File: src/rtl/csr_pkg.sv
// Shared CSR address map, mstatus/mepc masks and write-port helpers for csr_reg.
// CSR_INSTRET_EN adds the minstret addresses to the writable set.
package csr_pkg;

  localparam logic [11:0] CSR_MSTATUS   = 12'h300;
  localparam logic [11:0] CSR_MIE       = 12'h304;
  localparam logic [11:0] CSR_MTVEC     = 12'h305;
  localparam logic [11:0] CSR_MSCRATCH  = 12'h340;
  localparam logic [11:0] CSR_MEPC      = 12'h341;
  localparam logic [11:0] CSR_MCAUSE    = 12'h342;
  localparam logic [11:0] CSR_MCYCLE    = 12'hB00;
  localparam logic [11:0] CSR_MCYCLEH   = 12'hB80;
  localparam logic [11:0] CSR_MINSTRET  = 12'hB02;
  localparam logic [11:0] CSR_MINSTRETH = 12'hB82;
  localparam logic [11:0] CSR_CYCLE     = 12'hC00;
  localparam logic [11:0] CSR_CYCLEH    = 12'hC80;
  localparam logic [11:0] CSR_INSTRET   = 12'hC02;
  localparam logic [11:0] CSR_INSTRETH  = 12'hC82;

  localparam int unsigned MSTATUS_MIE_BIT  = 3;
  localparam int unsigned MSTATUS_MPIE_BIT = 7;
  localparam logic [31:0] MSTATUS_WMASK    = 32'h0000_0088;
  localparam logic [31:0] MEPC_ALIGN_MASK  = 32'hFFFF_FFFC;

  typedef struct packed {
    logic        en;
    logic [11:0] addr;
    logic [31:0] data;
  } csr_wr_t;

  function automatic logic csr_writable(input logic [11:0] addr);
    logic ok;
    case (addr)
      CSR_MSTATUS, CSR_MIE, CSR_MTVEC, CSR_MSCRATCH,
      CSR_MEPC, CSR_MCAUSE, CSR_MCYCLE, CSR_MCYCLEH: ok = 1'b1;
`ifdef CSR_INSTRET_EN
      CSR_MINSTRET, CSR_MINSTRETH:                  ok = 1'b1;
`endif
      default:                                      ok = 1'b0;
    endcase
    return ok;
  endfunction

  function automatic logic [31:0] csr_wr_mask(input logic [11:0] addr, input logic [31:0] data);
    logic [31:0] res;
    case (addr)
      CSR_MSTATUS: res = data & MSTATUS_WMASK;
      CSR_MEPC:    res = data & MEPC_ALIGN_MASK;
      default:     res = data;
    endcase
    return res;
  endfunction

  // {hit, data}: the interrupt port wins when both ports target addr.
  function automatic logic [32:0] csr_pick(input csr_wr_t int_w, input csr_wr_t ex_w,
                                           input logic [11:0] addr);
    logic [32:0] res;
    if (int_w.en && (int_w.addr == addr)) begin
      res = {1'b1, int_w.data};
    end else if (ex_w.en && (ex_w.addr == addr)) begin
      res = {1'b1, ex_w.data};
    end else begin
      res = 33'h0;
    end
    return res;
  endfunction

endpackage

File: src/rtl/csr_reg_if.sv
// CSR read port plus the execute-stage and interrupt-controller write ports.
interface csr_reg_if;
  logic [31:0] rd_addr_i;
  logic [31:0] rd_data_o;
  logic        ex_wr_en_i;
  logic [31:0] ex_wr_addr_i;
  logic [31:0] ex_wr_data_i;
  logic        int_wr_en_i;
  logic [31:0] int_wr_addr_i;
  logic [31:0] int_wr_data_i;

  modport master (
    output rd_addr_i, ex_wr_en_i, ex_wr_addr_i, ex_wr_data_i,
    output int_wr_en_i, int_wr_addr_i, int_wr_data_i,
    input  rd_data_o
  );

  modport slave (
    input  rd_addr_i, ex_wr_en_i, ex_wr_addr_i, ex_wr_data_i,
    input  int_wr_en_i, int_wr_addr_i, int_wr_data_i,
    output rd_data_o
  );
endinterface

File: src/rtl/csr_counter64.sv
// Enable-gated 64-bit counter with independent low/high word writes.
module csr_counter64 #(
  parameter logic [63:0] RST_VAL = 64'h0
) (
  input  logic        clk,
  input  logic        rst_n,
  input  logic        inc_en,
  input  logic        wr_lo_en,
  input  logic [31:0] wr_lo_data,
  input  logic        wr_hi_en,
  input  logic [31:0] wr_hi_data,
  output logic [63:0] cnt_o
);
  logic [31:0] lo_r;
  logic [31:0] hi_r;
  logic [31:0] lo_nxt_s;
  logic [31:0] hi_nxt_s;
  logic        carry_s;

  // Next-state: a low write suppresses the carry, a high write discards it.
  always_comb begin
    carry_s = inc_en && (lo_r == 32'hFFFF_FFFF);
    if (wr_lo_en) begin
      lo_nxt_s = wr_lo_data;
    end else if (inc_en) begin
      lo_nxt_s = lo_r + 32'd1;
    end else begin
      lo_nxt_s = lo_r;
    end
    if (wr_hi_en) begin
      hi_nxt_s = wr_hi_data;
    end else if (carry_s && !wr_lo_en) begin
      hi_nxt_s = hi_r + 32'd1;
    end else begin
      hi_nxt_s = hi_r;
    end
  end

  // Counter state with synchronous reset.
  always_ff @(posedge clk) begin
    if (!rst_n) begin
      lo_r <= RST_VAL[31:0];
      hi_r <= RST_VAL[63:32];
    end else begin
      lo_r <= lo_nxt_s;
      hi_r <= hi_nxt_s;
    end
  end

  assign cnt_o = {hi_r, lo_r};
endmodule

File: src/rtl/csr_reg.sv
// Machine-mode CSR file with cycle counter and write-through read bypass.
// CSR_INSTRET_EN adds minstret (0xB02/0xB82, aliases 0xC02/0xC82).
module csr_reg
  import csr_pkg::*;
#(
  parameter logic [63:0] CYCLE_RST_VAL = 64'h0,
  parameter logic [31:0] MTVEC_RST_VAL = 32'h0
) (
  input  logic        clk,
  input  logic        rst_n,
  csr_reg_if.slave    bus,
  input  logic        instret_inc_i,
  output logic [31:0] mtvec_o,
  output logic [31:0] mepc_o,
  output logic [31:0] mstatus_o,
  output logic [31:0] mie_o,
  output logic        global_int_en_o
);
  csr_wr_t     ex_wr_s;
  csr_wr_t     int_wr_s;
  logic [32:0] mstatus_wr_s, mie_wr_s, mtvec_wr_s, mscratch_wr_s;
  logic [32:0] mepc_wr_s, mcause_wr_s, mcycle_lo_wr_s, mcycle_hi_wr_s;
  logic [31:0] mstatus_r, mie_r, mtvec_r, mscratch_r, mepc_r, mcause_r;
  logic [63:0] mcycle_s;
  logic [63:0] minstret_s;
  logic [11:0] rd_addr_s;
  logic [32:0] rd_pick_s;
  logic [31:0] rd_data_s;
  logic        unused_s;

  // Write ports pre-filtered to writable addresses and pre-masked.
  always_comb begin
    ex_wr_s.en    = bus.ex_wr_en_i && csr_writable(bus.ex_wr_addr_i[11:0]);
    ex_wr_s.addr  = bus.ex_wr_addr_i[11:0];
    ex_wr_s.data  = csr_wr_mask(bus.ex_wr_addr_i[11:0], bus.ex_wr_data_i);
    int_wr_s.en   = bus.int_wr_en_i && csr_writable(bus.int_wr_addr_i[11:0]);
    int_wr_s.addr = bus.int_wr_addr_i[11:0];
    int_wr_s.data = csr_wr_mask(bus.int_wr_addr_i[11:0], bus.int_wr_data_i);
  end

  assign mstatus_wr_s   = csr_pick(int_wr_s, ex_wr_s, CSR_MSTATUS);
  assign mie_wr_s       = csr_pick(int_wr_s, ex_wr_s, CSR_MIE);
  assign mtvec_wr_s     = csr_pick(int_wr_s, ex_wr_s, CSR_MTVEC);
  assign mscratch_wr_s  = csr_pick(int_wr_s, ex_wr_s, CSR_MSCRATCH);
  assign mepc_wr_s      = csr_pick(int_wr_s, ex_wr_s, CSR_MEPC);
  assign mcause_wr_s    = csr_pick(int_wr_s, ex_wr_s, CSR_MCAUSE);
  assign mcycle_lo_wr_s = csr_pick(int_wr_s, ex_wr_s, CSR_MCYCLE);
  assign mcycle_hi_wr_s = csr_pick(int_wr_s, ex_wr_s, CSR_MCYCLEH);

  // Plain machine-mode registers.
  always_ff @(posedge clk) begin
    if (!rst_n) begin
      mstatus_r  <= 32'h0;
      mie_r      <= 32'h0;
      mtvec_r    <= MTVEC_RST_VAL;
      mscratch_r <= 32'h0;
      mepc_r     <= 32'h0;
      mcause_r   <= 32'h0;
    end else begin
      if (mstatus_wr_s[32])  mstatus_r  <= mstatus_wr_s[31:0];
      if (mie_wr_s[32])      mie_r      <= mie_wr_s[31:0];
      if (mtvec_wr_s[32])    mtvec_r    <= mtvec_wr_s[31:0];
      if (mscratch_wr_s[32]) mscratch_r <= mscratch_wr_s[31:0];
      if (mepc_wr_s[32])     mepc_r     <= mepc_wr_s[31:0];
      if (mcause_wr_s[32])   mcause_r   <= mcause_wr_s[31:0];
    end
  end

  csr_counter64 #(.RST_VAL(CYCLE_RST_VAL)) u_mcycle (
    .clk        (clk),
    .rst_n      (rst_n),
    .inc_en     (1'b1),
    .wr_lo_en   (mcycle_lo_wr_s[32]),
    .wr_lo_data (mcycle_lo_wr_s[31:0]),
    .wr_hi_en   (mcycle_hi_wr_s[32]),
    .wr_hi_data (mcycle_hi_wr_s[31:0]),
    .cnt_o      (mcycle_s)
  );

`ifdef CSR_INSTRET_EN
  logic [32:0] minstret_lo_wr_s, minstret_hi_wr_s;
  assign minstret_lo_wr_s = csr_pick(int_wr_s, ex_wr_s, CSR_MINSTRET);
  assign minstret_hi_wr_s = csr_pick(int_wr_s, ex_wr_s, CSR_MINSTRETH);

  csr_counter64 #(.RST_VAL(64'h0)) u_minstret (
    .clk        (clk),
    .rst_n      (rst_n),
    .inc_en     (instret_inc_i),
    .wr_lo_en   (minstret_lo_wr_s[32]),
    .wr_lo_data (minstret_lo_wr_s[31:0]),
    .wr_hi_en   (minstret_hi_wr_s[32]),
    .wr_hi_data (minstret_hi_wr_s[31:0]),
    .cnt_o      (minstret_s)
  );
  assign unused_s = ^{bus.rd_addr_i[31:12], bus.ex_wr_addr_i[31:12], bus.int_wr_addr_i[31:12]};
`else
  assign minstret_s = 64'h0;
  assign unused_s   = ^{instret_inc_i, bus.rd_addr_i[31:12], bus.ex_wr_addr_i[31:12],
                        bus.int_wr_addr_i[31:12]};
`endif

  // Read mux: a pending write to the read address is forwarded.
  always_comb begin
    rd_addr_s = bus.rd_addr_i[11:0];
    rd_pick_s = csr_pick(int_wr_s, ex_wr_s, rd_addr_s);
    if (rd_pick_s[32]) begin
      rd_data_s = rd_pick_s[31:0];
    end else begin
      case (rd_addr_s)
        CSR_MSTATUS:                 rd_data_s = mstatus_r;
        CSR_MIE:                     rd_data_s = mie_r;
        CSR_MTVEC:                   rd_data_s = mtvec_r;
        CSR_MSCRATCH:                rd_data_s = mscratch_r;
        CSR_MEPC:                    rd_data_s = mepc_r;
        CSR_MCAUSE:                  rd_data_s = mcause_r;
        CSR_MCYCLE, CSR_CYCLE:       rd_data_s = mcycle_s[31:0];
        CSR_MCYCLEH, CSR_CYCLEH:     rd_data_s = mcycle_s[63:32];
        CSR_MINSTRET, CSR_INSTRET:   rd_data_s = minstret_s[31:0];
        CSR_MINSTRETH, CSR_INSTRETH: rd_data_s = minstret_s[63:32];
        default:                     rd_data_s = 32'h0;
      endcase
    end
  end

  assign bus.rd_data_o   = rd_data_s;
  assign mtvec_o         = mtvec_r;
  assign mepc_o          = mepc_r;
  assign mstatus_o       = mstatus_r;
  assign mie_o           = mie_r;
  assign global_int_en_o = mstatus_r[MSTATUS_MIE_BIT];
endmodule

File: src/flat_wrapper.sv
// flat-port wrapper written by rule: the top's interface ports become plain ports
module csr_reg_flat import csr_pkg::*;
#(
  parameter logic [63:0] CYCLE_RST_VAL = 64'h0,
  parameter logic [31:0] MTVEC_RST_VAL = 32'h0
)
  (clk, rst_n, instret_inc_i, mtvec_o, mepc_o, mstatus_o, mie_o, global_int_en_o, bus_rd_addr_i, bus_ex_wr_en_i, bus_ex_wr_addr_i, bus_ex_wr_data_i, bus_int_wr_en_i, bus_int_wr_addr_i, bus_int_wr_data_i, bus_rd_data_o);
  csr_reg_if bus_i ();
  input  logic clk;
  input  logic rst_n;
  input  logic instret_inc_i;
  output logic [31:0] mtvec_o;
  output logic [31:0] mepc_o;
  output logic [31:0] mstatus_o;
  output logic [31:0] mie_o;
  output logic global_int_en_o;
  input wire logic [$bits(bus_i.rd_addr_i)-1:0] bus_rd_addr_i;
  input wire logic [$bits(bus_i.ex_wr_en_i)-1:0] bus_ex_wr_en_i;
  input wire logic [$bits(bus_i.ex_wr_addr_i)-1:0] bus_ex_wr_addr_i;
  input wire logic [$bits(bus_i.ex_wr_data_i)-1:0] bus_ex_wr_data_i;
  input wire logic [$bits(bus_i.int_wr_en_i)-1:0] bus_int_wr_en_i;
  input wire logic [$bits(bus_i.int_wr_addr_i)-1:0] bus_int_wr_addr_i;
  input wire logic [$bits(bus_i.int_wr_data_i)-1:0] bus_int_wr_data_i;
  output wire logic [$bits(bus_i.rd_data_o)-1:0] bus_rd_data_o;
  assign bus_i.rd_addr_i = bus_rd_addr_i;
  assign bus_i.ex_wr_en_i = bus_ex_wr_en_i;
  assign bus_i.ex_wr_addr_i = bus_ex_wr_addr_i;
  assign bus_i.ex_wr_data_i = bus_ex_wr_data_i;
  assign bus_i.int_wr_en_i = bus_int_wr_en_i;
  assign bus_i.int_wr_addr_i = bus_int_wr_addr_i;
  assign bus_i.int_wr_data_i = bus_int_wr_data_i;
  assign bus_rd_data_o = bus_i.rd_data_o;
  csr_reg #(.CYCLE_RST_VAL(CYCLE_RST_VAL), .MTVEC_RST_VAL(MTVEC_RST_VAL)) u_core (.clk(clk), .rst_n(rst_n), .bus(bus_i), .instret_inc_i(instret_inc_i), .mtvec_o(mtvec_o), .mepc_o(mepc_o), .mstatus_o(mstatus_o), .mie_o(mie_o), .global_int_en_o(global_int_en_o));
endmodule
File: config.mk
export PLATFORM = asap7
export DESIGN_NAME = csr_reg_flat
export DESIGN_NICKNAME = d
export VERILOG_FILES = /design/src/rtl/csr_pkg.sv /design/src/rtl/csr_reg_if.sv /design/src/rtl/csr_counter64.sv /design/src/rtl/csr_reg.sv /design/src/flat_wrapper.sv
export SDC_FILE = /design/constraint.sdc
export NUM_CORES = 1
export LEC_CHECK = 0
export ABC_AREA = 1
export BUFFER_PORTS_ARGS = -buffer_cell BUFx2_ASAP7_75t_R
export CAP_MARGIN = 20
export CORE_MARGIN = 1.2
export CORE_UTILIZATION = 53
export CORNER = BC
export CTS_CLUSTER_SIZE = 12
export DETAILED_ROUTE_END_ITERATION = 8
export PLACE_DENSITY_LB_ADDON = 0.05
export SYNTH_ARGS = -nofsm -noshare
export SYNTH_HDL_FRONTEND = slang
export SYNTH_SLANG_ARGS = --single-unit
File: constraint.sdc
# times in ps, capacitances in fF
create_clock -name clk -period 250 [get_ports clk]
set_clock_uncertainty 15 [all_clocks]
set_input_delay 25 -clock clk [delete_from_list [all_inputs] [get_ports clk]]
set_output_delay 25 -clock clk [all_outputs]
set_load 5 [all_outputs]
File: asap7_excerpts/config.mk
# From asap7/config.mk (excerpt)
# The design's config.mk overrides what is set with ?=.
export DONT_USE_CELLS          = *x1p*_ASAP7* *xp*_ASAP7*
export DONT_USE_CELLS          += SDF* ICG*
export PLACE_DENSITY ?= 0.60
export MIN_ROUTING_LAYER       ?= M2
export MIN_CLK_ROUTING_LAYER   ?= M4
export MAX_ROUTING_LAYER       ?= M7
File: asap7_excerpts/tech.lef
# From asap7/lef/asap7_tech_1x_201209.lef (excerpt)
LAYER M1
  TYPE ROUTING ;
  DIRECTION VERTICAL ;
  PITCH 0.036 ;
  WIDTH 0.018 ;
END M1
LAYER M2
  TYPE ROUTING ;
  DIRECTION HORIZONTAL ;
  WIDTH 0.018 ;
  PITCH 0.045 0.036 ;
END M2
LAYER M3
  TYPE ROUTING ;
  DIRECTION VERTICAL ;
  PITCH 0.036 ;
  WIDTH 0.018 ;
END M3
LAYER M4
  TYPE ROUTING ;
  DIRECTION HORIZONTAL ;
  PITCH 0.048 ;
  WIDTH 0.024 ;
END M4
LAYER M5
  TYPE ROUTING ;
  DIRECTION VERTICAL ;
  PITCH 0.048 ;
  WIDTH 0.024 ;
END M5
LAYER M6
  TYPE ROUTING ;
  DIRECTION HORIZONTAL ;
  PITCH 0.064 ;
  WIDTH 0.032 ;
END M6
LAYER M7
  TYPE ROUTING ;
  DIRECTION VERTICAL ;
  PITCH 0.064 ;
  WIDTH 0.032 ;
  TYPE ROUTING ;
  DIRECTION VERTICAL ;
END M7
# From asap7/lef/asap7sc7p5t_28_R_1x_220121a.lef (excerpt)
SITE asap7sc7p5t
  CLASS CORE ;
  SIZE 0.054 BY 0.270 ;
END asap7sc7p5t
File: asap7_excerpts/setRC.tcl
# From asap7/setRC.tcl (excerpt)
# kohm/um and fF/um, for estimates until the routed wires are extracted.
set_layer_rc -layer M2 -resistance 4.62311E-02 -capacitance 1.84542E-01
set_layer_rc -layer M3 -resistance 3.63251E-02 -capacitance 1.53955E-01
set_layer_rc -layer M4 -resistance 2.03083E-02 -capacitance 1.89434E-01
set_layer_rc -layer M5 -resistance 1.93005E-02 -capacitance 1.71593E-01
set_layer_rc -layer M6 -resistance 1.18619E-02 -capacitance 1.76146E-01
set_layer_rc -layer M7 -resistance 1.25311E-02 -capacitance 1.47030E-01
set_wire_rc -signal -resistance 3.23151E-02 -capacitance 1.73323E-01
set_wire_rc -clock -resistance 5.13971E-02 -capacitance 1.44549E-01
File: asap7_excerpts/cells.lib
/* Excerpt of the cell library that the flow read, with its values unchanged. Cells: for some kinds
   of gate, the type with the most instances after synthesis (run 1). Some cells of the worst setup
   path after layout (run 1) are included. Some of that path's arcs have their delay table, in full.
   Units and nominal conditions, the same in each file, are given once. Everything else is left out.
   */
/* asap7/lib/NLDM/asap7sc7p5t_AO_RVT_FF_nldm_211120.lib.gz */
library (asap7sc7p5t_AO_RVT_FF_nldm_211120) {
  delay_model : table_lookup;
  capacitive_load_unit (1,ff);
  leakage_power_unit : "1pW";
  time_unit : "1ps";
  voltage_unit : "1V";
  input_threshold_pct_fall : 50;
  input_threshold_pct_rise : 50;
  nom_temperature : 0;
  nom_voltage : 0.77;
  output_threshold_pct_fall : 50;
  output_threshold_pct_rise : 50;
  slew_lower_threshold_pct_fall : 10;
  slew_lower_threshold_pct_rise : 10;
  slew_upper_threshold_pct_fall : 90;
  slew_upper_threshold_pct_rise : 90;
  operating_conditions (PVT_0P77V_0C) {
    process : 1;
    temperature : 0;
    voltage : 0.77;
  }
  cell (AOI21x1_ASAP7_75t_R) {
    area : 0.11664;
    leakage_power () {
      value : 80.7926;
    }
    pin (Y) {
      direction : output;
      function : "(!A1 * !B) + (!A2 * !B)";
      max_capacitance : 23.04;
    }
    pin (A1) {
      direction : input;
      capacitance : 1.23979;
    }
    pin (A2) {
      direction : input;
      capacitance : 1.08977;
    }
    pin (B) {
      direction : input;
      capacitance : 1.24162;
    }
  }
}
/* asap7/lib/NLDM/asap7sc7p5t_INVBUF_RVT_FF_nldm_220122.lib.gz */
library (asap7sc7p5t_INVBUF_RVT_FF_nldm_211120) {
  lu_table_template (delay_template_7x7_x1) {
    variable_1 : input_net_transition;
    variable_2 : total_output_net_capacitance;
  }
  cell (BUFx6f_ASAP7_75t_R) {
    area : 0.1458;
    pin (Y) {
      direction : output;
      function : "A";
      max_capacitance : 184.32;
      timing () {
        related_pin : "A";
        timing_sense : positive_unate;
        timing_type : combinational;
        cell_fall (delay_template_7x7_x1) {
          index_1 ("5, 10, 20, 40, 80, 160, 320");
          index_2 ("2.88, 5.76, 11.52, 23.04, 46.08, 92.16, 184.32");
          values ( \
            "11.6621, 13.293, 16.0337, 20.8956, 30.1405, 48.369, 84.7359", \
            "13.3651, 14.9841, 17.745, 22.5971, 31.841, 50.0699, 86.4332", \
            "16.4406, 18.0847, 20.795, 25.6444, 34.9128, 53.1437, 89.5148", \
            "20.8547, 22.59, 25.426, 30.38, 39.6808, 57.9089, 94.2168", \
            "27.0463, 28.9333, 31.9833, 37.1106, 46.4456, 64.7215, 101.006", \
            "35.7222, 37.8226, 41.1084, 46.4533, 55.8543, 74.0139, 110.301", \
            "48.2373, 50.5824, 54.2681, 60.1279, 69.7688, 87.9994, 124.265" \
          );
        }
      }
    }
    pin (A) {
      direction : input;
      capacitance : 1.33316;
    }
  }
  cell (INVx1_ASAP7_75t_R) {
    area : 0.04374;
    leakage_power () {
      value : 32.6162;
    }
    pin (Y) {
      direction : output;
      function : "!A";
      max_capacitance : 46.08;
    }
    pin (A) {
      direction : input;
      capacitance : 0.683716;
    }
  }
}
/* asap7/lib/NLDM/asap7sc7p5t_OA_RVT_FF_nldm_211120.lib.gz */
library (asap7sc7p5t_OA_RVT_FF_nldm_211120) {
  lu_table_template (delay_template_7x7_x1) {
    variable_1 : input_net_transition;
    variable_2 : total_output_net_capacitance;
  }
  cell (OAI21x1_ASAP7_75t_R) {
    area : 0.11664;
    pin (Y) {
      direction : output;
      function : "(!A1 * !A2) + (!B)";
      max_capacitance : 46.08;
      timing () {
        related_pin : "A1";
        timing_sense : negative_unate;
        timing_type : combinational;
        cell_rise (delay_template_7x7_x1) {
          index_1 ("5, 10, 20, 40, 80, 160, 320");
          index_2 ("0.72, 1.44, 2.88, 5.76, 11.52, 23.04, 46.08");
          values ( \
            "7.6241, 9.54004, 13.247, 20.5936, 35.1885, 64.3767, 122.719", \
            "9.12952, 11.0154, 14.7337, 22.0504, 36.7651, 65.9289, 124.215", \
            "11.6419, 13.9745, 17.9575, 25.3339, 39.8842, 68.9281, 127.262", \
            "15.0582, 18.0923, 23.2044, 31.831, 46.4458, 75.3441, 133.735", \
            "19.9028, 23.8258, 30.5066, 41.588, 58.9753, 88.3953, 146.111", \
            "27.3357, 32.2726, 40.6349, 55.1452, 78.124, 113.971, 172.629", \
            "39.0794, 45.3435, 56.0742, 74.0835, 104.022, 150.002, 223.298" \
          );
        }
      }
    }
    pin (A1) {
      direction : input;
      capacitance : 1.23921;
    }
    pin (A2) {
      direction : input;
      capacitance : 1.07892;
    }
    pin (B) {
      direction : input;
      capacitance : 1.37889;
    }
  }
}
/* asap7/lib/NLDM/asap7sc7p5t_SIMPLE_RVT_FF_nldm_211120.lib.gz */
library (asap7sc7p5t_SIMPLE_RVT_FF_nldm_250407) {
  lu_table_template (delay_template_7x7) {
    variable_1 : input_net_transition;
    variable_2 : total_output_net_capacitance;
  }
  cell (NAND2x1_ASAP7_75t_R) {
    area : 0.08748;
    cell_leakage_power : 73.0228;
    leakage_power () {
      value : 73.0228;
    }
    pin (Y) {
      direction : output;
      function : "(!A) + (!B)";
      max_capacitance : 46.08;
    }
    pin (A) {
      direction : input;
      capacitance : 1.07898;
    }
    pin (B) {
      direction : input;
      capacitance : 1.08055;
    }
  }
  cell (NOR2x1_ASAP7_75t_R) {
    area : 0.08748;
    cell_leakage_power : 45.8729;
    leakage_power () {
      value : 45.8729;
    }
    pin (Y) {
      direction : output;
      function : "(!A * !B)";
      max_capacitance : 46.08;
    }
    pin (A) {
      direction : input;
      capacitance : 1.08944;
    }
    pin (B) {
      direction : input;
      capacitance : 1.10419;
    }
  }
  cell (NOR2x2_ASAP7_75t_R) {
    area : 0.1458;
    pin (Y) {
      direction : output;
      function : "(!A * !B)";
      max_capacitance : 92.16;
      timing () {
        related_pin : "B";
        timing_sense : negative_unate;
        timing_type : combinational;
        cell_fall (delay_template_7x7) {
          index_1 ("5, 10, 20, 40, 80, 160, 320");
          index_2 ("1.44, 2.88, 5.76, 11.52, 23.04, 46.08, 92.16");
          values ( \
            "5.86813, 7.70801, 11.1926, 17.9782, 31.4243, 58.2218, 111.784", \
            "7.20706, 9.18673, 12.7118, 19.545, 33.0224, 59.8424, 113.377", \
            "8.93499, 11.553, 15.7468, 22.679, 36.2024, 63.0602, 116.682", \
            "11.2469, 14.6501, 20.1329, 28.7236, 42.6161, 69.531, 123.135", \
            "14.3224, 18.793, 26.023, 37.358, 54.6758, 82.4575, 136.105", \
            "18.4472, 24.3319, 33.7411, 48.7668, 71.5415, 106.529, 162.142", \
            "23.7494, 31.6237, 44.0818, 63.6772, 93.9787, 140.067, 210.148" \
          );
        }
      }
    }
    pin (A) {
      direction : input;
      capacitance : 2.10831;
    }
    pin (B) {
      direction : input;
      capacitance : 2.22658;
    }
  }
}
/* asap7/lib/NLDM/asap7sc7p5t_SEQ_RVT_FF_nldm_220123.lib */
library (asap7sc7p5t_SEQ_RVT_FF_nldm_220123) {
  cell (DFFHQNx1_ASAP7_75t_R) {
    area : 0.2916;
    leakage_power () {
      value : 150.698;
    }
    pin (QN) {
      direction : output;
      function : "IQN";
      max_capacitance : 46.08;
    }
    pin (CLK) {
      direction : input;
      capacitance : 0.52201;
    }
    pin (D) {
      direction : input;
      capacitance : 0.62135;
    }
    ff (IQN,IQNN) {
      clocked_on : "CLK";
      next_state : "!D";
    }
  }
}
After elaboration in Yosys (flattened, before gate mapping):

Index checks and enable logic that the tools add are counted.
Widths: inputs -> output; s select.

* output and inout bits: 161
* register bits: 256

* reduce and logical (&&, ||, !) cells: 27
* eq/ne operators: 29
* add/sub/neg operators: 2
* mux-type cells: 27

Operator list (count)
* $mux 33: 18
* $pmux 32 s8: 1
* $eq 12x10->1 const B: 18
* $mux 32: 4
* $pmux 32 s2: 2
* $eq 12x12->1 const B: 8
* $add 32x1->32 const B: 2
* $eq 32x32->1 const B: 1
* $eq 12x12->1: 2
* $logic_and 1x1->1: 21
* $reduce_or 8->1: 2
* $reduce_or 2->1: 2
* $mux 1: 2
* $reduce_bool 2->1: 1
* $logic_not 1->1: 1

Depth between registers and ports, before layout:

Gate-level depths: netlist (run 1).

* depth in word-level cells: 11
* gate-level depth with buffers: 13
* gate-level depth less buffers: 12

Cells and area by module:

Synthesis (run 1) repeated with hierarchy kept, for this count alone.

* cell total of the unflattened synthesis: 2607
* area, all modules: 294.808 um2

By module, submodules not included
* csr_reg: cells each 1913, seq. area each 46.656 um2, area each 217.504 um2, instances 1
* csr_counter64: cells each 694, seq. area each 18.662 um2, area each 77.303 um2, instances 1

Worst setup path after synthesis (run 1):

Ideal clock, no wire load.

* path type: reg-to-reg
* start point: register u_core.u_mcycle.lo_r[0]
* end point: register u_core.u_mcycle.hi_r[25]
* data required time: 219.6 ps
* arrival: 244.3 ps
* setup slack: -24.7 ps
* library setup time: 15.4 ps
* buffers on the path: 1
* cell stages (with the launch flop): 12
* path through: DFFHQNx1 > NOR2x1 > NAND3x2 > NOR3x2 > NAND3x2 > NOR2x2 > NAND3x1 > OAI21x1 > INVx2 > BUFx4f > NOR2x1 > NOR2x1

* longest elaborated chain between the ends: 3

RTL lines
* start, declared: line csr_counter64.sv:14 `logic [31:0] lo_r;`
* start signal, assigned: line csr_counter64.sv:42 `lo_r <= RST_VAL[31:0];`
* start signal, assigned: line csr_counter64.sv:45 `lo_r <= lo_nxt_s;`
* $eq 32x32->1: line csr_counter64.sv:22 `carry_s = inc_en && (lo_r == 32'hFFFF_FFFF);`
* $logic_and 1x1->1: line csr_counter64.sv:32 `end else if (carry_s && !wr_lo_en) begin`
* $reduce_bool 2->1 (no line)
* end signal, assigned: line csr_counter64.sv:43 `hi_r <= RST_VAL[63:32];`
* end signal, assigned: line csr_counter64.sv:46 `hi_r <= hi_nxt_s;`
* end, declared: line csr_counter64.sv:15 `logic [31:0] hi_r;`

Every way passes these cells.
A chain may end at the register's enable or synchronous reset.

Worst setup path after layout (run 1):

* start point: input bus_int_wr_addr_i[9]
* end point: output bus_rd_data_o[15]

* longest elaborated chain between the ends: 7

RTL lines
* start, declared: line flat_wrapper.sv:22 `input wire logic [$bits(bus_i.int_wr_addr_i)-1:0] bus_int_wr_addr_i;`
* $eq 12x12->1, or another cell as far along: line csr_pkg.sv:33 `case (addr)`
* $reduce_or 8->1: line csr_pkg.sv:33
* $mux 1: line csr_pkg.sv:33
* $logic_and 1x1->1: line csr_reg.sv:36 `int_wr_s.en = bus.int_wr_en_i && csr_writable(bus.int_wr_addr_i[11:0]);`
* $logic_and 1x1->1: line csr_pkg.sv:58 `if (int_w.en && (int_w.addr == addr)) begin`
* $mux 33 *: line csr_pkg.sv:58
* $mux 32 *: line csr_reg.sv:106 `if (rd_pick_s[32]) begin`
* end, declared: line flat_wrapper.sv:24 `output wire logic [$bits(bus_i.rd_data_o)-1:0] bus_rd_data_o;`

Every way passes the cells marked *; elsewhere a longest branch is shown, timed or not.

The excerpt's cells in the synthesized netlist (run 1):

Cells by type
* INVx1: count 312, area 13.647 um2
* NAND2x1: count 239, area 20.908 um2
* DFFHQNx1: count 224, area 65.318 um2
* NOR2x1: count 199, area 17.409 um2
* AOI21x1: count 197, area 22.978 um2
* OAI21x1: count 103, area 12.014 um2
* NOR2x2: count 8, area 1.166 um2
* BUFx6f: count 3, area 0.437 um2
* types not in the excerpt (29): count 1042, area 115.940 um2
* total: count 2327, area 269.817 um2

Cell delays on the worst setup path of the routed design (run 1):

With extracted wires. A load is pins plus wire; the timer also models wire resistance, so a delay can differ from the table's value at that load.

* path type: input-to-output
* arrival at the input port: 25.0 ps

Arc by arc
* BUFx6f: pins A->Y, edges fall->fall, wire delay to the input 0.1 ps, slew at the input 0.5 ps, output load 1.99 fF, arc delay 9.6 ps
* AND2x4: pins A->Y, edges fall->fall, wire delay to the input 0.1 ps, slew at the input 5.0 ps, output load 3.75 fF, arc delay 14.8 ps
* NAND2x2: pins A->Y, edges fall->rise, wire delay to the input 0.3 ps, slew at the input 8.5 ps, output load 7.00 fF, arc delay 15.8 ps
* NOR2x2: pins B->Y, edges rise->fall, wire delay to the input 1.5 ps, slew at the input 27.5 ps, output load 5.36 fF, arc delay 16.3 ps
* NAND2x2: pins B->Y, edges fall->rise, wire delay to the input 0.8 ps, slew at the input 21.0 ps, output load 2.19 fF, arc delay 11.8 ps
* NAND3x1: pins B->Y, edges rise->fall, wire delay to the input 0.1 ps, slew at the input 13.1 ps, output load 1.54 fF, arc delay 9.6 ps
* OAI21x1: pins A1->Y, edges fall->rise, wire delay to the input 0.2 ps, slew at the input 12.9 ps, output load 3.55 fF, arc delay 17.1 ps
* NOR2x2: pins B->Y, edges rise->fall, wire delay to the input 0.6 ps, slew at the input 27.1 ps, output load 7.65 fF, arc delay 18.9 ps
* AOI21x1: pins B->Y, edges fall->rise, wire delay to the input 1.1 ps, slew at the input 28.2 ps, output load 3.03 fF, arc delay 20.3 ps
* BUFx6f: pins A->Y, edges rise->rise, wire delay to the input 0.4 ps, slew at the input 26.8 ps, output load 15.09 fF, arc delay 19.6 ps
* BUFx12f: pins A->Y, edges rise->rise, wire delay to the input 8.9 ps, slew at the input 33.9 ps, output load 11.64 fF, arc delay 19.8 ps
* NAND3x2: pins C->Y, edges rise->fall, wire delay to the input 1.0 ps, slew at the input 11.7 ps, output load 2.28 fF, arc delay 8.8 ps
* NAND2x2: pins A->Y, edges fall->rise, wire delay to the input 0.3 ps, slew at the input 14.1 ps, output load 1.55 fF, arc delay 10.6 ps
* BUFx6f: pins A->Y, edges rise->rise, wire delay to the input 0.2 ps, slew at the input 11.4 ps, output load 5.31 fF, arc delay 14.3 ps

* arrival: 248.7 ps
* data required time: 210.0 ps
* setup slack: -38.7 ps

==> flow_summary.json, run 1 <==
{
  "ys_seq_area_frac": 0.2421,
  "most-common-layout-cells": "BUFx2 (404), BUFx3 (330), INVx1 (302), DFFHQNx1 (223), AOI21x1 (197)",
  "numCtsBuffers": 22,
  "power.leakage_uw": 0.2892,
  "power_density_mw_per_mm2": 8673,
  "min_period_ps": 288.7,
  "grtUsagem4": 0.05076,
  "synthSimpleGateAreaFrac": 0.3419,
  "crit_fanout": 5,
  "grt.overflow.total": 0,
  "utilization": 0.7216,
  "drv_cap": 0,
  "path_class": "in -> out",
  "end_kind": "output port",
  "core-area_sq_um": 504.6,
  "drv_slew": 0,
  "use_m3": 0.3845,
  "via_per_inst": 7.916,
  "worst_slack_ps": -38.69,
  "peakVddDrop_uv": 9694,
  "ios": 326,
  "finalHoldWorstSlack_ps": 4.620,
  "critPathLaunchType": "input port",
  "finalSetupViolations": 45,
  "vias": 25890,
  "grt_max_degree": 60,
  "die_w_um": 24.96,
  "hold_violations": 0,
  "routed_wl_um": 9567,
  "synthXorXnorAreaFrac": 0.02199,
  "synthAdderAreaFrac": 0,
  "cp.required_ps": 210,
  "busiest_layer": "M2",
  "hp-class": "in -> reg",
  "wl_per_cell_um": 2.925,
  "grtUsagem2": 0.3989,
  "post-route-cell-area_sq_um": 364.2,
  "io_buffers": 232,
  "dr.pass1.iters": 4,
  "clock.fmax_ghz": 3.464,
  "ctsRootBufferMaster": "BUFx8",
  "place_area_sq_um": 328.7,
  "ys_seq_elements": 224,
  "grt_pass1_vias": 23740,
  "htreeDepth": 1,
  "avgSynthCellArea_sq_um": 0.1160,
  "start_util": 0.5347,
  "clk_pin_slew_ps": 11,
  "clock_sinks": 224,
  "clockBufferDepth": 3,
  "synth_compound_area_frac": 0.2921,
  "slew_headroom": 0.3803,
  "violations": "negative setup slack",
  "rows": 83,
  "synth_comb_area_leader": "simple AND/OR/NAND/NOR gates",
  "dp_slack_ps": -39.48,
  "dp.final_hpwl_um": 7060,
  "syn_inst": 2327,
  "synth_cell_types": 37,
  "ant_nets": 0,
  "clk_latency_ps": 72,
  "p_total_uw": 3158,
  "die_h_um": 24.96,
  "crit_arrival_ps": 249,
  "rsz0062_at_grt": "yes",
  "worst_pin_slew_ps": 198.3,
  "dieArea_sq_um": 623.2,
  "tritoncts": "built",
  "n_antenna_cell": 0,
  "fin_nets": 3270,
  "finalCritPeriodShare": 1.155,
  "syn_to_final_growth_pct": 34.97,
  "yosysWarningCount": 1,
  "syn_area_sq_um": 269.8,
  "drive_above_1_share": 0.4583,
  "drt_iter0_drc": 498,
  "outcome": "complete, but fails checks",
  "grt_pass1_wl_um": 13850,
  "gp_congestion": 0.6308,
  "gr-usage-all-layers": 0.1813,
  "final_common_cell": "BUFx2",
  "drcViolationCount": 0
}
## synthesized netlist by cell type
library cell    n  share of area
NOR3x1         55          0.033
OAI21x1       103          0.045
AO221x1         2         0.0011
AND2x2        193          0.063
BUFx3           9         0.0029
OR2x2           3        0.00097
AOI22x1        92          0.050
XOR2x2         19          0.011
BUFx6f          3         0.0016
XNOR2x2        18          0.011
BUFx4f          3         0.0013
NOR2x1        199          0.065
NAND2x1       239          0.077
AOI21x1       197          0.085
INVx1         312          0.051
NAND2x2         5         0.0027
NOR2x2          8         0.0043
NAND3x1        88          0.052
OA22x2          4         0.0022
OR5x1           1        0.00043
AOI211x1        6         0.0039
DFFHQNx1      224           0.24
AOI221x1        6         0.0045
AO32x1         80          0.035
AND3x1         78          0.025
OR3x1           3        0.00097
OR4x1          15         0.0057
AO21x1         26         0.0084
BUFx2         164          0.044
OA21x2        106          0.040
AND4x1         23         0.0087
INVx2           5         0.0011
NAND3x2         2         0.0022
TIELOx1         1        0.00016
OAI22x1        25          0.014
NOR3x2          1         0.0011
AO22x1          9         0.0044
## routing by layer
metal  routed length [um]  part of all wire
M7                      0                 0
M6                      4           0.00042
M5                    403             0.042
M4                   1449              0.15
M3                   4694              0.49
M2                   3014              0.32
## registers in the layout, indices dropped and copies added (netlist names)
| register | cells |
|---|---|
| u_core.u_mcycle.lo_r | 32 |
| u_core.mcause_r | 32 |
| u_core.mie_o | 32 |
| u_core.mtvec_o | 32 |
| u_core.u_mcycle.hi_r | 32 |
| u_core.mepc_o | 30 |
| u_core.mscratch_r | 32 |
| u_core.mstatus_o | 2 |
## critical path, stage by stage
cell	delay, ps
BUFx6f	10
AND2x4	15
NAND2x2	16
NOR2x2	16
NAND2x2	12
NAND3x1	10
OAI21x1	17
NOR2x2	19
AOI21x1	20
BUFx6f	20
BUFx12f	20
NAND3x2	9
NAND2x2	11
BUFx6f	14
## cell families after synthesis
family / Yosys count
xor+xnor: 37
simple gates: 913
buf+inv: 496
other cells: 1
flops: 224
compound gates: 656
## final timing paths
kind | end | cells past startpoint | start | slack [ps]
worst min-delay path | u_core.mstatus_o[3]$_SDFFE_PN0P_ | 5 | bus_int_wr_en_i | 5
worst max register to register | u_core.u_mcycle.hi_r[7]$_SDFFE_PN0P_ | 11 | u_core.u_mcycle.lo_r[0]$_SDFF_PN0_ | -6
worst max-delay path | bus_rd_data_o[15] | 14 | bus_int_wr_addr_i[9] | -39
worst min register to register | u_core.u_mcycle.lo_r[26]$_SDFF_PN0_ | 3 | u_core.u_mcycle.lo_r[26]$_SDFF_PN0_ | 35
## per-stage QoR
stage,instances,TNS (ps)
2_1_floorplan,2358,-831.7
3_3_place_gp,2998,-2451
3_5_place_dp,2998,-2802
4_1_cts,3263,-990.9
5_1_grt,3271,-1503
6_report,3271,-1102
## final cells by class
cell class | count | area (sq um)
clock buffers | 22 | 6.619
fillers | 2646 | 140.5
tie cells | 32 | 1.400
well taps | 166 | 4.841
flip-flops and latches | 224 | 65.33
multi-input cells | 1606 | 186.6
inverters | 317 | 14.13
repair buffers | 902 | 84.80
clock inverters | 2 | 0.4520
## power by group
part	internal, uW	switching, uW	total [uW]
Clock	760	583	1340
Combinational	218	236	454
Sequential	1360	1.49	1360
Total	2340	821	3160
## what timing repair did
action | 4_1_cts | 5_1_grt
pin swaps | 37 | 59
setup endpoints to repair | 60 | 64
hold buffers | 223 | 0
setup buffers | 14 | 10
cloned | 4 | 0
endpoints found under the hold margin | 215 | 0
resized for setup | 114 | 129
(Power assumes the default switching activity.)
==> inputs of run 2 (changes only) <==
CORE_UTILIZATION = 44   (was 53)
REMOVE_ABC_BUFFERS = 1   (was default)
clock period = 320 ps   (was 250 ps; I/O delays follow)
==> run 2 against run 1 <==
  * Flip-flop and latch count unchanged
  * Design area decreased by 13%
  * Clock-buffer cell count rose by 1
  * Clock power shrank 20%
  * Worst hold slack lost 1.8 ps
  * The run now ends clean
  * Register-to-register slack gained 19 ps
  * Total power is 24% lower
  * Final cell count shrank 10%
  * Critical path type unchanged
  * Routed wire length shrank 2.0%
  * Combinational power shrank 41%
  * Largest power group is now the clock network
  * Utilization shrank 20 points
  * Global-route usage decreased by 3.4 points
==> flow_summary.json, run 2 (same netlist as run 1, synthesis figures left out) <==
{
  "grt_pass1_vias": 21120,
  "worstSetupStartpoint": "bus_int_wr_addr_i[8]",
  "cp.required_ps": 273,
  "dr.pass1.iters": 6,
  "ctsRootBufferMaster": "BUFx8",
  "p_clk_frac": 0.445,
  "grt.overflow.total": 0,
  "vias": 24030,
  "r2r-end": "u_core.u_mcycle.hi_r[29]$_SDFFE_PN0P_",
  "wl_per_cell_um": 3.190,
  "slew_headroom": 0.5125,
  "hold_violations": 0,
  "post-route-cell-area_sq_um": 316.3,
  "hp-class": "in -> reg",
  "crit_fanout": 18,
  "switchingPower_uw": 617.6,
  "p_sw_frac": 0.2576,
  "start_util": 0.4450,
  "outcome": "finished, final reports clean",
  "combPwrFrac": 0.112,
  "clk_latency_ps": 74,
  "ios": 326,
  "clockBufferDepth": 3,
  "syn_to_final_growth_pct": 17.22,
  "cp-endpoint": "bus_rd_data_o[22]",
  "gr-usage-all-layers": 0.1472,
  "reg2reg_depth": 11,
  "seqPwrFrac": 0.443,
  "drcViolationCount": 0,
  "power.leakage_uw": 0.2318,
  "place_area_sq_um": 294.3,
  "ff2ff_setup_slack_ps": 13,
  "gp_congestion": 0.6067,
  "core-area_sq_um": 606.3,
  "clk_pin_slew_ps": 12,
  "end_kind": "output port",
  "numCtsBuffers": 22,
  "drv_cap": 0,
  "drt_iter0_drc": 391,
  "grt_pass1_wl_um": 13140,
  "dp.final_hpwl_um": 6566,
  "critPathLaunchType": "input port",
  "worst_pin_slew_ps": 156.0,
  "htreeDepth": 1,
  "rsz0062_at_grt": "yes",
  "drv_slew": 0,
  "die_h_um": 27.16,
  "tritoncts": "built",
  "most-common-layout-cells": "BUFx2 (397), INVx1 (310), NAND2x1 (235), DFFHQNx1 (224), AOI21x1 (197)",
  "reg2reg_from": "u_core.u_mcycle.lo_r[3]$_SDFF_PN0_",
  "grt_max_degree": 75,
  "drive_above_1_share": 0.3460,
  "power_density_mw_per_mm2": 7580,
  "clock_sinks": 224,
  "fill_cells": 3385,
  "finalSetupViolations": 0,
  "ant_nets": 0,
  "intPower_uw": 1780,
  "routed_wl_um": 9375,
  "via_per_inst": 8.176,
  "dieArea_sq_um": 737.8,
  "utilization": 0.5216,
  "final_common_cell": "BUFx2",
  "finalCritPeriodShare": 0.9980,
  "path_class": "in -> out",
  "critical_path.cell_chain": "BUFx3 > AND2x4 > NAND2x2 > NOR2x2 > NAND2x2 > NAND3x1 > OAI21x1 > NOR2x2 > BUFx3 > AND2x2 > AOI21x1 > NAND2x1 > BUFx2",
  "peakVddDrop_uv": 4406,
  "cp_slowest_cell": "AND2x2",
  "crit_arrival_ps": 272,
  "fin_nets": 2922,
  "rows": 91,
  "max_stage_delay_ps": 31,
  "whs_path_depth": 5,
  "min_period_ps": 319.4,
  "clock.fmax_ghz": 3.131,
  "io_buffers": 232,
  "die_w_um": 27.16,
  "n_antenna_cell": 0
}
## run 2: worst min-delay path by stage
stage / startpoint / to / slack [ps]
after floorplan: rst_n / u_core.u_mcycle.hi_r[15]$_SDFFE_PN0P_ / 16
after global placement: u_core.mepc_o[28]$_SDFFE_PN0P_ / u_core.mepc_o[28]$_SDFFE_PN0P_ / 33
after detailed placement: u_core.mepc_o[28]$_SDFFE_PN0P_ / u_core.mepc_o[28]$_SDFFE_PN0P_ / 33
after CTS: bus_ex_wr_data_i[28] / u_core.mtvec_o[28]$_SDFFE_PN0P_ / 0.4
after global routing: bus_ex_wr_data_i[19] / u_core.mscratch_r[19]$_SDFFE_PN0P_ / 0.2
final: bus_ex_wr_data_i[19] / u_core.mscratch_r[19]$_SDFFE_PN0P_ / 3
## run 2: power by group through the flow
stage | clock, uW | combinational, uW | sequential, uW
after floorplan | 0 | 135 | 1090
after global placement | 0 | 223 | 1090
after detailed placement | 0 | 224 | 1090
after CTS | 1070 | 262 | 1060
after global routing | 1110 | 276 | 1060
final | 1070 | 267 | 1060
## run 2: per-layer routing
metal,wire (um),global-route usage,vias to the layer above,share of wire
M1,-,-,8578,-
M2,3576,0.3519,13410,0.38
M3,4516,0.3049,1821,0.48
M4,1073,0.03397,222,0.11
M5,209,0.02005,0,0.022
M6,0,0,0,0
M7,0,0,-,0
## run 2: what timing repair did
action,4_1_cts,5_1_grt
endpoints found under the hold margin,207,0
endpoints found under the setup margin,0,28
setup buffers,0,9
gates resized for setup,0,28
hold buffers,177,0
## run 2: layout make-up
cell class,instances,area (sq um),area share
Sequential cell,224,65.32,0.2065
Multi-Input combinational cell,1606,177.8,0.5623
Tap cell,182,5.307,0.01678
Clock buffer,23,6.940,0.02194
Timing Repair Buffer,554,45.42,0.1436
Tie cell,32,1.400,0.004425
Inverter,317,13.98,0.04421
Clock inverter,1,0.07290,0.0002305
## run 2: through the flow
step / hold slack (ps) / setup WS, ps / TNS (ps) / total power, uW / instances
after detailed placement: 32.87 / 0.4254 / 0 / 1317 / 2728
after global routing: 0.1709 / -2.375 / -6.607 / 2442 / 2939
final: 2.802 / 0.6365 / 0 / 2397 / 2939
after CTS: 0.3739 / 0.2576 / 0 / 2396 / 2929
after floorplan: 16.07 / -265.2 / -25663 / 1228 / 2179
after global placement: 33.06 / 2.536 / 0 / 1316 / 2728
## run 2: critical path, delay by kind of cell
family,cells,cell delay [ps]
AO/OA/AOI/OAI,2,26
buffers and inverters,3,55
AND/OR/NAND/NOR,8,132
==> inputs of run 3 (changes only) <==
PLACE_DENSITY = 0.77   (was default)
PLACE_DENSITY_LB_ADDON = default   (was 0.05)
==> run 3 against run 2 <==
  * Design area shrank 0.56%
  * Utilization shrank 0.29 points
  * Clock power about the same
  * Worst setup slack gained 3.3 ps
  * Die area did not move
  * Via count down 0.56%
  * Critical path depth decreased by 2
==> flow_summary.json, run 3 (same netlist as run 1, synthesis figures left out) <==
{
  "finalSetupViolations": 0,
  "power_density_mw_per_mm2": 7562,
  "core-area_sq_um": 606.3,
  "cp.required_ps": 273,
  "wl_per_cell_um": 3.038,
  "syn_to_final_growth_pct": 16.57,
  "tritoncts": "built",
  "final_common_cell": "BUFx2",
  "clk_pin_slew_ps": 10,
  "wl_m2_um": 2708,
  "clk_latency_ps": 71,
  "dp_slack_ps": 5.317,
  "dr.pass1.iters": 6,
  "clock_sinks": 224,
  "ios": 326,
  "hold_violations": 0,
  "fin_nets": 2882,
  "most-common-layout-cells": "BUFx2 (382), INVx1 (308), NAND2x1 (231), DFFHQNx1 (224), AOI21x1 (197)",
  "slew_headroom": 0.5907,
  "setup_tns_ps": 0,
  "drive_above_1_share": 0.3438,
  "critPathLaunchType": "input port",
  "dp.final_hpwl_um": 6099,
  "wl_m3_um": 4198,
  "finalCritPeriodShare": 0.9877,
  "drv_cap": 0,
  "via_per_inst": 8.243,
  "start_util": 0.4450,
  "dieArea_sq_um": 737.8,
  "drt_iter0_drc": 457,
  "peakVddDrop_uv": 6483,
  "gp_congestion": 0.6055,
  "numCtsBuffers": 22,
  "worst_pin_slew_ps": 131.0,
  "drv_slew": 0,
  "rows": 91,
  "ctsRootBufferMaster": "BUFx8",
  "n_antenna_cell": 0,
  "clock.fmax_ghz": 3.164,
  "finalHoldWorstSlack_ps": 3.642,
  "crit_arrival_ps": 269,
  "grt_pass1_wl_um": 12570,
  "io_buffers": 232,
  "htreeDepth": 1,
  "die_h_um": 27.16,
  "gr-usage-all-layers": 0.1377,
  "path_class": "in -> out",
  "worst_slack_ps": 3.933,
  "outcome": "finished, final reports clean",
  "die_w_um": 27.16,
  "vias": 23900,
  "end_kind": "output port",
  "ant_nets": 0,
  "hp-class": "in -> reg",
  "wl_m4_um": 1621,
  "grt.overflow.total": 0,
  "routed_wl_um": 8806,
  "top_layer": "M7",
  "crit_fanout": 13,
  "grt_pass1_vias": 21580,
  "power.leakage_uw": 0.2292,
  "min_period_ps": 316.1,
  "drcViolationCount": 0,
  "clockBufferDepth": 3,
  "grt_max_degree": 75
}
[run 3: stage by stage]
step | util | power (uW) | cell area, sq um | std cells
2_1_floorplan | - | 1228 | 257.6 | 2179
3_3_place_gp | 0.4790 | 1309 | 290.4 | 2688
5_1_grt | 0.5187 | 2411 | 314.5 | 2899
3_5_place_dp | 0.4790 | 1312 | 290.4 | 2688
6_report | 0.5187 | 2378 | 314.5 | 2899
4_1_cts | 0.5103 | 2363 | 309.4 | 2876
[run 3: repair_timing]
| action | 4_1_cts | 5_1_grt |
|---|---|---|
| endpoints found under the setup margin | 0 | 31 |
| hold endpoints to repair | 201 | 1 |
| hold buffers | 164 | 1 |
| setup buffers | 0 | 21 |
| gates resized for setup | 0 | 48 |
[run 3: per-layer routing]
metal  vias up  global-route usage
M5           9             0.02341
M7           -            0.001064
M6           3           0.0006718
M4         303             0.05278
M1        8489                   -
M3        2356              0.2821
M2       12740              0.3088
[run 3: layout make-up]
class	instances	area (sq um)
well taps	182	5.307
clock buffers	23	6.940
multi-input cells	1606	179.6
flip-flops and latches	224	65.32
clock inverters	1	0.07290
repair buffers	514	41.86
tie cells	32	1.400
fillers	3009	291.8
inverters	317	14.01
[run 3: critical path, stage by stage]
cell and delay, ps:
BUFx2 16, NOR2x1 17, AND4x1 41, NAND3x1 21, BUFx3 26, OAI21x1 21
NOR3x1 12, NAND2x1 17, NAND3x2 9, NAND2x1 12, BUFx2 21
[run 3: where the power goes]
group          leakage (uW)  switching, uW  total (uW)  internal [uW]
clock               0.00703            436        1050            614
sequential           0.0370           1.60        1060           1060
combinational         0.185            164         265            101
total                 0.229            602        2380           1780
[run 3: final timing paths]
check | start | to | slack, ps | depth (start not counted)
max | bus_rd_addr_i[3] | bus_rd_data_o[23] | 4 | 11
min reg2reg | u_core.u_mcycle.lo_r[26]$_SDFF_PN0_ | u_core.u_mcycle.lo_r[26]$_SDFF_PN0_ | 34 | 3
min | bus_ex_wr_data_i[27] | u_core.mcause_r[27]$_SDFFE_PN0P_ | 4 | 5
max reg2reg | u_core.u_mcycle.lo_r[0]$_SDFF_PN0_ | u_core.u_mcycle.hi_r[13]$_SDFFE_PN0P_ | 10 | 11
